===== src/rtl/Full_adder.sv =====
// Single-bit full adder: sum s and carry c of a + b + d.
module Full_adder (
    input  logic a,
    input  logic b,
    input  logic d,
    output logic c,
    output logic s
);

    assign s = a ^ b ^ d;
    assign c = (a & b) | (d & (a ^ b));

endmodule


===== src/rtl/serial_adder_ctrl.sv =====
// Bit-serial adder: one Full_adder reused across WIDTH bits, LSB first, with a
// start/busy/done handshake and registered sum, carry-out and signed overflow.
module serial_adder_ctrl #(
    parameter int unsigned WIDTH = 8
) (
    input  logic             clk,
    input  logic             rst,
    input  logic             start,
    input  logic [WIDTH-1:0] a_in,
    input  logic [WIDTH-1:0] b_in,
    input  logic             cin,
    output logic             busy,
    output logic             done,
    output logic [WIDTH-1:0] sum,
    output logic             cout,
    output logic             ovf
);

    localparam int unsigned CW = $clog2(WIDTH + 1);
    localparam logic [CW-1:0] LastCnt = CW'(WIDTH - 1);
    localparam logic [CW-1:0] MsbCnt  = CW'(WIDTH - 2);

    typedef enum logic [1:0] {StIdle, StRun, StDone} state_e;

    state_e           state_q;
    logic [WIDTH-1:0] a_sh_q;
    logic [WIDTH-1:0] b_sh_q;
    logic [WIDTH-1:0] psum_q;
    logic [CW-1:0]    cnt_q;
    logic             carry_q;
    logic             c_msb_q;
    logic             fa_c;
    logic             fa_s;
    logic [WIDTH-1:0] psum_next;

    Full_adder u_fa (
        .a (a_sh_q[0]),
        .b (b_sh_q[0]),
        .d (carry_q),
        .c (fa_c),
        .s (fa_s)
    );

    assign psum_next = {fa_s, psum_q[WIDTH-1:1]};

    always_ff @(posedge clk) begin
        if (rst) begin
            state_q <= StIdle;
            a_sh_q  <= '0;
            b_sh_q  <= '0;
            psum_q  <= '0;
            cnt_q   <= '0;
            carry_q <= 1'b0;
            c_msb_q <= 1'b0;
            busy    <= 1'b0;
            done    <= 1'b0;
            sum     <= '0;
            cout    <= 1'b0;
            ovf     <= 1'b0;
        end else begin
            done <= 1'b0;
            unique case (state_q)
                StIdle, StDone: begin
                    // The done cycle also accepts start, giving back-to-back operation.
                    if (start) begin
                        a_sh_q  <= a_in;
                        b_sh_q  <= b_in;
                        carry_q <= cin;
                        cnt_q   <= '0;
                        psum_q  <= '0;
                        busy    <= 1'b1;
                        state_q <= StRun;
                    end else begin
                        state_q <= StIdle;
                    end
                end
                StRun: begin
                    psum_q  <= psum_next;
                    a_sh_q  <= a_sh_q >> 1;
                    b_sh_q  <= b_sh_q >> 1;
                    carry_q <= fa_c;
                    cnt_q   <= cnt_q + 1'b1;
                    // Carry leaving bit WIDTH-2 is the carry into the MSB.
                    if (cnt_q == MsbCnt) begin
                        c_msb_q <= fa_c;
                    end
                    if (cnt_q == LastCnt) begin
                        sum     <= psum_next;
                        cout    <= fa_c;
                        ovf     <= c_msb_q ^ fa_c;
                        done    <= 1'b1;
                        busy    <= 1'b0;
                        state_q <= StDone;
                    end
                end
                default: state_q <= StIdle;
            endcase
        end
    end

endmodule


===== config.mk =====
export PLATFORM = asap7
export DESIGN_NAME = serial_adder_ctrl
export DESIGN_NICKNAME = d
export VERILOG_FILES = /design/src/rtl/Full_adder.sv /design/src/rtl/serial_adder_ctrl.sv
export SDC_FILE = /design/constraint.sdc
export NUM_CORES = 1
export LEC_CHECK = 0
export BUFFER_PORTS_ARGS = -buffer_cell BUFx2_ASAP7_75t_R
export CORE_UTILIZATION = 40
export CORNER = TC
export CTS_CLUSTER_SIZE = 40
export DETAILED_ROUTE_END_ITERATION = 6
export PLACE_DENSITY = 0.63
export SKIP_LAST_GASP = 1
export SYNTH_ARGS = -nofsm -noshare
export SYNTH_HDL_FRONTEND = slang
export SYNTH_SLANG_ARGS = --single-unit

===== constraint.sdc =====
# times in ps, capacitances in fF
create_clock -name clk -period 210 [get_ports clk]
set_clock_uncertainty 20 [all_clocks]
set_input_delay 21 -clock clk [delete_from_list [all_inputs] [get_ports clk]]
set_output_delay 21 -clock clk [all_outputs]
set_load 1 [all_outputs]

==> results of run 1 <==
-- kinds of logic (layout without fill, tap and decap cells) --
family                   count (synthesis)  count (layout)  share of synthesized area
AO/OA/AOI/OAI                           59              59                      0.234
buffers and inverters                   52             146                      0.106
AND/OR/NAND/NOR                         63              63                      0.204
adder cells (fa/ha/maj)                  1               1                    0.00722
flip-flops                              43              43                      0.444
XOR/XNOR                                 1               1                    0.00567
-- registers in the layout, indices dropped and copies added (netlist names) --
signal   count
busy         1
cout         1
b_sh_q       8
c_msb_q      1
cnt_q        4
state_q      2
psum_q       7
ovf          1
sum          8
carry_q      1
a_sh_q       8
done         1
-- power by group through the flow --
| stage | Clock, mW | Sequential (mW) | Combinational, mW |
|---|---|---|---|
| CTS | 0.131 | 0.258 | 0.0837 |
| finish | 0.130 | 0.258 | 0.0907 |
| global route | 0.138 | 0.259 | 0.0952 |
| detailed placement | 0 | 0.269 | 0.0649 |
| floorplan | 0 | 0.269 | 0.0497 |
| global placement | 0 | 0.269 | 0.0650 |
-- per-layer routing --
layer  GRT usage  vias to the layer above
M1             -                      915
M2         0.134                     1083
M3         0.118                       90
M4        0.0240                       18
M5        0.0200                        0
M6             0                        0
M7             0                        -
-- Yosys cell counts (2+ instances only) --
| library cell | n | share of area |
|---|---|---|
| OR5x1 | 2 | 0.0083 |
| INVx1 | 35 | 0.054 |
| OR3x1 | 8 | 0.025 |
| AND3x1 | 6 | 0.019 |
| AND2x2 | 5 | 0.015 |
| AOI21x1 | 8 | 0.033 |
| OR2x2 | 8 | 0.025 |
| BUFx6f | 2 | 0.010 |
| BUFx2 | 10 | 0.026 |
| AO21x1 | 2 | 0.0062 |
| NAND2x1 | 13 | 0.040 |
| OA211x2 | 11 | 0.045 |
| OA21x2 | 21 | 0.076 |
| BUFx3 | 3 | 0.0093 |
| AO32x1 | 15 | 0.062 |
| NOR2x1 | 20 | 0.062 |
| DFFHQNx1 | 43 | 0.44 |
-- final cells by class --
type                    instances  area [sq um]
repair buffers                103          8.60
well taps                      60          1.75
inverters                      36          1.62
clock buffers                   7         0.685
fillers                       356          29.4
multi-input cells             124          13.2
flip-flops and latches         43          12.5
-- worst min-delay path, stage by stage --
cell	delay, ps
BUFx2	13
BUFx2	17
NAND2x1	9
AND3x1	15
OA21x2	22
-- final timing paths --
check	slack [ps]	end	start
setup / recovery	-22	psum_q[2]	state_q[0]
hold / removal	3	cnt_q[1]	start
setup reg to reg	-22	psum_q[2]	state_q[0]
hold reg to reg	47	psum_q[3]	psum_q[4]
-- timing repair --
| item | in CTS | in global routing |
|---|---|---|
| resized for setup | 8 | 16 |
| setup endpoints to repair | 42 | 42 |
| gates cloned | 0 | 1 |
| hold endpoints to repair | 28 | 0 |
| hold buffers | 37 | 0 |
| pin swaps | 4 | 11 |
| setup buffers | 6 | 5 |
==> flow_metrics.py, run 1 <==
metrics = {
    "pwr": {
        "design_power_total_uw": 479,
        "power_density_mw_per_mm2": 12500,
        "p_int_uw": 356,
        "leakagePower_nw": 37.4,
        "switching_share": 0.257,
        "combPwrFrac": 0.189,
        "pwr-share-clk": 0.271,
        "pwr-share-seq": 0.539,
        "power.switching_uw": 123,
        "ir_worst_vdd_mv": 3.98,
    },
    "grt": {
        "grt_pass1_wl_um": 878,
        "grt_overflow_total": 0,
        "grt_pass1_vias": 2058,
        "grt.total_usage": 0.0607,
        "grt_max_degree": 35,
    },
    "routing": {
        "drtIter0Drc": 35,
        "via_count": 2106,
        "top_layer_used": "M5",
        "drt_first_pass_iters": 2,
        "wl_um": 506,
        "drc_errors": 0,
        "wl_per_cell_um": 1.36,
        "m4_length_um": 42,
        "wl_m3_um": 231,
        "viasPerCell": 5.65,
        "antenna_left": 0,
        "wl_m2_um": 214,
    },
    "die": {
        "die_area_sq_um": 108,
        "io_pins": 32,
        "die_x_um": 10.4,
        "placementRows": 30,
        "core_sq_um": 67.8,
        "initial_core_util": 0.417,
        "die_h_um": 10.4,
    },
    "job": {
        "maxCapViolations": 0,
    },
    "timing": {
        "hold_slack_ps": 2.87,
        "fmaxAchievable_mhz": 4310,
        "period_share": 1.11,
        "layout_setup_ws_ps": -22.1,
        "rsz0062_at_grt": "true",
        "max-slew-margin-rel": 0.835,
        "hold_viol": 0,
        "setup_viol_count_final": 42,
        "tightest_slew_ps": 52.8,
        "drv_slew": 0,
        "finalCriticalPeriod_ps": 232,
        "finalSetupTns_ps": -627,
    },
    "cells_and_area": {
        "final_common_cell": "BUFx2",
        "area_growth_pct": 35.9,
        "fin_nets": 334,
        "fin_util": 0.567,
        "final_area_sq_um": 38.4,
        "final_cell_mix": "73 x BUFx2, 43 x DFFHQNx1, 33 x INVx1",
        "drive_above_1_share": 0.537,
        "layoutNonFillerInstCount": 373,
        "antenna-diode-count": 0,
    },
    "clock_network": {
        "clockRootBuffer": "BUFx2",
        "clk_pin_slew_ps": 39,
        "cts_max_level": 2,
        "cts_sinks": 43,
        "cts_tree": "done",
        "clockBufferDepth": 2,
        "insertion_delay_ps": 54,
        "cts-buffers-inserted": 5,
    },
    "worst_setup_path": {
        "worstRegToRegCells": 5,
        "cp.arrival_ps": 252,
        "critPathMaxFanout": 8,
        "crit_family": "flip-flops",
        "startpoint_type": "flop",
        "crit_path_max_incr_delay_ps": 71,
        "worstSetupPathDepth": 5,
        "crit_buf_inv": 1,
        "end_kind": "flop",
        "slowest_stage": "DFFHQNx1",
        "crit_chain": "AND2x2, AO21x2, BUFx6f, OR2x2, AOI21x1",
        "criticalPathCategory": "flop to flop",
        "critPathRequiredTime_ps": 230,
    },
    "synthesis": {
        "yosys_register_bits": 43,
        "yosys_warnings": 1,
        "avgSynthCellArea_sq_um": 0.129,
        "syn-num-nets": 240,
        "synth_seq_area_share": 0.444,
        "netlist_instances": 219,
        "synth_area_sq_um": 28.3,
        "async_flop_share": 0,
        "ys_types": 24,
        "synthFlopType": "DFFHQNx1",
    },
    "place": {
        "pre_cts_slack_ps": -20.1,
        "numPortBuffers": 31,
        "gp_congestion": 0.512,
        "dp.cells": 317,
        "placed_area_sq_um": 33.0,
        "place_hpwl_um": 331,
    },
    "hold_path": {
        "hold_depth": 5,
        "hold_class": "input pin to flop",
    },
    "outcome": {
        "status": "complete, but fails checks",
        "violations": "negative setup slack",
    },
}
No activity file was read; power rests on OpenSTA's default activity.
==> run 2: changes to the inputs <==
--- a/config.mk
+++ b/config.mk
@@ -6,6 +6,7 @@
 export NUM_CORES = 1
 export LEC_CHECK = 0
 export BUFFER_PORTS_ARGS = -buffer_cell BUFx2_ASAP7_75t_R
+export CAP_MARGIN = 20
 export CORE_UTILIZATION = 40
 export CORNER = TC
 export CTS_CLUSTER_SIZE = 40
@@ -14,4 +15,6 @@
 export SKIP_LAST_GASP = 1
 export SYNTH_ARGS = -nofsm -noshare
 export SYNTH_HDL_FRONTEND = slang
+export SYNTH_HIERARCHICAL = 1
+export SYNTH_MINIMUM_KEEP_SIZE = 0
 export SYNTH_SLANG_ARGS = --single-unit
==> constraint.sdc (replaced) <==
# times in ps, capacitances in fF
create_clock -name clk -period 200 [get_ports clk]
set_clock_uncertainty 20 [all_clocks]
set_input_delay 20 -clock clk [delete_from_list [all_inputs] [get_ports clk]]
set_output_delay 20 -clock clk [all_outputs]
set_load 1 [all_outputs]
==> flow_metrics.py, run 2 <==
metrics = {
    "cells_and_area": {
        "antenna-diode-count": 0,
        "drive_above_1_share": 0.584,
        "register_area_sq_um": 12.6,
        "fin_util": 0.582,
        "fin_nets": 330,
        "final_common_cell": "BUFx2",
        "fillers": 354,
        "final_cell_mix": "71 x BUFx2, 42 x DFFHQNx1, 33 x INVx1",
        "multiInputGateArea_sq_um": 13.5,
        "reg_top3": "a_sh_q (8), b_sh_q (8), sum (8)",
        "layoutNonFillerInstCount": 370,
        "final_area_sq_um": 39.2,
        "area_growth_pct": 40.1,
    },
    "synthesis": {
        "post-synth-top-count-cell": "DFFHQNx1",
        "synth_area_sq_um": 28.0,
        "avgSynthCellArea_sq_um": 0.130,
        "async_flop_share": 0,
        "synthFlopType": "DFFHQNx1",
        "synth_seq_area_share": 0.448,
        "yosys_register_bits": 43,
        "ys_types": 27,
        "syn-num-nets": 237,
        "synth.largest_area_cell": "DFFHQNx1",
        "netlist_instances": 216,
        "yosysTopAreaCellShare": 0.448,
        "synthTopCellsByCount": "43 x DFFHQNx1, 35 x INVx1, 19 x NOR2x1, 19 x OA21x2, 16 x AO32x1",
        "yosys_warnings": 33,
        "synth.area.top_cells": "DFFHQNx1 45%, OA21x2 6.9%, AO32x1 6.7%, NOR2x1 5.9%, INVx1 5.5%",
    },
    "die": {
        "die_x_um": 10.4,
        "placementRows": 30,
        "io_pins": 32,
        "die_h_um": 10.4,
        "die_area_sq_um": 107,
        "core_sq_um": 67.4,
        "initial_core_util": 0.415,
    },
    "worst_setup_path": {
        "r2r_setup_slack_ps": -36,
        "crit_family": "simple AND/OR/NAND/NOR gates",
        "critPathRequiredTime_ps": 237,
        "rr_endpoint": "cout",
        "cp.arrival_ps": 273,
        "crit_buf_inv": 1,
        "startpoint_type": "flop",
        "critPathMaxFanout": 4,
        "slowest_stage": "DFFHQNx1",
        "crit_path_max_incr_delay_ps": 69,
        "end_kind": "flop",
        "reg2reg_from": "state_q[0]",
        "worstRegToRegCells": 4,
        "crit_chain": "BUFx3, OR5x1, OR2x2, OA211x2",
        "criticalPathCategory": "flop to flop",
    },
    "pwr": {
        "design_power_total_uw": 522,
        "ir_worst_vdd_mv": 3.46,
        "power_density_mw_per_mm2": 13300,
        "leakagePower_nw": 38.5,
    },
    "hold_path": {
        "hold_depth": 4,
        "holdPathEnd": "cnt_q[0]",
        "worstHoldStart": "rst",
        "hold_class": "input pin to flop",
    },
    "timing": {
        "finalCriticalPeriod_ps": 236,
        "period_share": 1.18,
        "hold_slack_ps": 3.22,
        "tightest_slew_ps": 66.9,
        "finalSetupTns_ps": -980,
        "drv_slew": 0,
        "fmaxAchievable_mhz": 4230,
        "rsz0062_at_grt": "true",
        "layout_setup_ws_ps": -36.4,
        "max-slew-margin-rel": 0.791,
        "setup_viol_count_final": 43,
        "hold_viol": 0,
    },
    "place": {
        "gp_congestion": 0.515,
        "pre_cts_slack_ps": -33.2,
        "dp.cells": 320,
        "numPortBuffers": 31,
        "place_hpwl_um": 352,
        "placed_area_sq_um": 33.6,
    },
    "grt": {
        "grt_pass1_vias": 2101,
        "grt_overflow_total": 0,
        "grt_pass1_wl_um": 894,
        "grt_max_degree": 19,
        "grt.total_usage": 0.0636,
    },
    "clock_network": {
        "insertion_delay_ps": 56,
        "cts_sinks": 43,
        "clk_pin_slew_ps": 39,
        "cts_tree": "done",
        "cts_max_level": 2,
        "clockBufferDepth": 2,
        "clockRootBuffer": "BUFx2",
        "cts-buffers-inserted": 5,
    },
    "routing": {
        "viasPerCell": 5.92,
        "wl_per_cell_um": 1.46,
        "via_count": 2190,
        "wl_um": 541,
        "drtIter0Drc": 46,
        "antenna_left": 0,
        "drt_first_pass_iters": 4,
        "drc_errors": 0,
    },
    "job": {
        "maxCapViolations": 0,
    },
    "outcome": {
        "violations": "negative setup slack",
        "status": "complete, but fails checks",
    },
}
## run 2: worst max path at each step
| stage | to | start | cells past startpoint | slack (ps) |
|---|---|---|---|---|
| after CTS | sum[7] | a_sh_q[0] | 5 | -38 |
| after global routing | psum_q[7] | a_sh_q[0] | 6 | -41 |
| after global placement | sum[7] | a_sh_q[0] | 5 | -33 |
| final | cout | state_q[0] | 4 | -36 |
| after detailed placement | sum[7] | a_sh_q[0] | 5 | -33 |
| after floorplan | psum_q[6] | state_q[0] | 6 | -44 |
## run 2: cells by family after synthesis
| kind of cell | count (synthesis) | share of synthesized area |
|---|---|---|
| DFF | 43 | 0.448 |
| and+or+nand+nor | 59 | 0.191 |
| adders and majority gates | 1 | 0.00730 |
| AOI/OAI and AO/OA | 58 | 0.237 |
| xor gates and xnor gates | 1 | 0.00573 |
| buffers and inverters | 54 | 0.110 |
## run 2: report_power, final
| group | internal, mW | switching (mW) | total (mW) |
|---|---|---|---|
| Clock | 0.0576 | 0.0846 | 0.142 |
| Combinational | 0.0575 | 0.0494 | 0.107 |
| Sequential | 0.265 | 0.00832 | 0.273 |
## run 2: area by class of cell
| type | count | share of cell area |
|---|---|---|
| multi-input combinational | 119 | 0.345 |
| sequential | 43 | 0.320 |
| timing repair buffer | 101 | 0.224 |
| inverter | 39 | 0.0465 |
| tap | 60 | 0.0446 |
| clock buffer | 7 | 0.0175 |
| clock inverter | 1 | 0.00186 |
## run 2: timing repair
| action | in CTS | in global routing |
|---|---|---|
| setup buffers | 2 | 1 |
| hold buffers | 35 | 0 |
| pin swaps | 18 | 15 |
| cloned | 4 | 0 |
| resized for setup | 21 | 13 |
| setup endpoints to repair | 43 | 43 |
| hold endpoints to repair | 21 | 0 |
## run 2: metal layers
layer,vias to the layer above,global-route usage,wire [um]
M1,909,-,-
M2,1159,0.150,227
M3,97,0.116,251
M4,25,0.0193,36
M5,0,0.0263,25
M6,0,0,0
M7,-,0,0
## run 2: tightest hold or removal path, delay by kind of cell
kind            cells  cell delay [ps]
compound gates      1               26
buf+inv             3               51
==> run 3: changes to the inputs <==
--- a/config.mk
+++ b/config.mk
@@ -12,6 +12,7 @@
 export CTS_CLUSTER_SIZE = 40
 export DETAILED_ROUTE_END_ITERATION = 6
 export PLACE_DENSITY = 0.63
+export SETUP_SLACK_MARGIN = 10.0
 export SKIP_LAST_GASP = 1
 export SYNTH_ARGS = -nofsm -noshare
 export SYNTH_HDL_FRONTEND = slang
==> flow_metrics.py, run 3 (synthesis gave the netlist of run 2 again) <==
metrics = {
    "worst_setup_path": {
        "rr_endpoint": "cout",
        "startpoint_type": "flop",
        "crit_family": "simple AND/OR/NAND/NOR gates",
        "critPathMaxFanout": 4,
        "criticalPathCategory": "flop to flop",
        "r2r_setup_slack_ps": -36,
        "cp.arrival_ps": 273,
        "critPathRequiredTime_ps": 237,
        "crit_buf_inv": 1,
        "worstRegToRegCells": 4,
        "slowest_stage": "DFFHQNx1",
        "end_kind": "flop",
        "reg2reg_from": "state_q[0]",
        "crit_path_max_incr_delay_ps": 69,
        "crit_chain": "BUFx3, OR5x1, OR2x2, OA211x2",
    },
    "pwr": {
        "ir_worst_vdd_mv": 3.48,
        "leakagePower_nw": 39.1,
        "power_density_mw_per_mm2": 13300,
    },
    "timing": {
        "max-slew-margin-rel": 0.793,
        "fmaxAchievable_mhz": 4230,
        "tightest_slew_ps": 66.3,
        "setup_viol_count_final": 43,
        "hold_viol": 0,
        "layout_setup_ws_ps": -36.2,
        "rsz0062_at_grt": "true",
        "period_share": 1.18,
        "drv_slew": 0,
        "finalCriticalPeriod_ps": 236,
    },
    "clock_network": {
        "cts-buffers-inserted": 5,
        "clockRootBuffer": "BUFx2",
        "cts_sinks": 43,
        "clockBufferDepth": 2,
        "cts_max_level": 2,
        "insertion_delay_ps": 56,
        "cts_tree": "done",
        "clk_pin_slew_ps": 39,
    },
    "cells_and_area": {
        "area_growth_pct": 41.0,
        "drive_above_1_share": 0.587,
        "fin_nets": 332,
        "layoutNonFillerInstCount": 372,
        "reg_top3": "a_sh_q (8), b_sh_q (8), sum (8)",
        "antenna-diode-count": 0,
        "final_common_cell": "BUFx2",
        "final_area_sq_um": 39.4,
        "final_cell_mix": "66 x BUFx2, 42 x DFFHQNx1, 33 x INVx1",
        "fin_util": 0.585,
    },
    "routing": {
        "wl_per_cell_um": 1.46,
        "viasPerCell": 5.95,
        "drc_errors": 0,
        "drtIter0Drc": 34,
        "wl_m3_um": 253,
        "m4_length_um": 36,
        "wl_um": 543,
        "drt_first_pass_iters": 4,
        "wl_m2_um": 227,
        "antenna_left": 0,
        "via_count": 2213,
    },
    "grt": {
        "grt_pass1_wl_um": 894,
        "grt_max_degree": 19,
        "grt_pass1_vias": 2101,
        "grt_overflow_total": 0,
        "grt.total_usage": 0.0636,
    },
    "place": {
        "placed_area_sq_um": 33.6,
        "place_hpwl_um": 352,
        "dp.cells": 320,
        "pre_cts_slack_ps": -33.2,
        "gp_congestion": 0.515,
        "numPortBuffers": 31,
    },
    "job": {
        "maxCapViolations": 0,
    },
    "die": {
        "io_pins": 32,
        "die_h_um": 10.4,
        "initial_core_util": 0.415,
        "core_sq_um": 67.4,
        "die_x_um": 10.4,
        "die_area_sq_um": 107,
        "placementRows": 30,
    },
    "hold_path": {
        "hold_depth": 4,
        "worstHoldStart": "rst",
        "holdPathEnd": "cnt_q[0]",
        "hold_class": "input pin to flop",
    },
    "outcome": {
        "violations": "negative setup slack",
        "status": "complete, but fails checks",
    },
}
[run 3: stage by stage]
step	setup TNS (ps)	total power, mW	hold slack (ps)
floorplan	-1318	0.342	-2.84
global placement	-750	0.361	39.6
detailed placement	-779	0.362	39.6
CTS	-975	0.516	2.20
global route	-1168	0.536	4.33
finish	-979	0.524	2.60
[run 3: power by group]
part	internal (mW)	leakage, nW	switching, mW	total, mW
sequential	0.265	9.58	0.00832	0.273
combinational	0.0582	28.7	0.0497	0.108
clock	0.0576	0.861	0.0851	0.143
total	0.380	39.1	0.143	0.524
[run 3: tightest hold or removal path, stage by stage]
cell	delay [ps]
BUFx2	13
BUFx2	17
INVx1	21
OA21x2	26
[run 3: cell type report]
type / count / area [sq um]
flip-flops and latches: 43 / 12.6
inverters: 39 / 1.82
well taps: 60 / 1.75
clock inverters: 1 / 0.0729
fillers: 356 / 27.9
clock buffers: 7 / 0.685
multi-input cells: 119 / 13.5
repair buffers: 103 / 9.03
[run 3: worst max path at each step]
stage	endpoint	depth (start not counted)	from	slack (ps)
finish	cout	4	state_q[0]	-36
global route	psum_q[7]	6	a_sh_q[0]	-41
global placement	sum[7]	5	a_sh_q[0]	-33
detailed placement	sum[7]	5	a_sh_q[0]	-33
CTS	sum[7]	5	a_sh_q[0]	-38
floorplan	psum_q[6]	6	state_q[0]	-44
[run 3: routing by layer]
| metal | vias to the layer above | share of wire | global-route usage |
|---|---|---|---|
| M1 | 913 | - | - |
| M2 | 1178 | 0.42 | 0.150 |
| M3 | 97 | 0.47 | 0.116 |
| M4 | 25 | 0.066 | 0.0193 |
| M5 | 0 | 0.046 | 0.0263 |
| M6 | 0 | 0 | 0 |
| M7 | - | 0 | 0 |
[run 3: repair_timing]
action,in CTS,in global routing
hold buffers,35,0
setup buffers,2,3
setup endpoints to repair,43,48
hold endpoints to repair,21,0
gates cloned,4,0
pin swaps,18,15
gates resized for setup,21,18
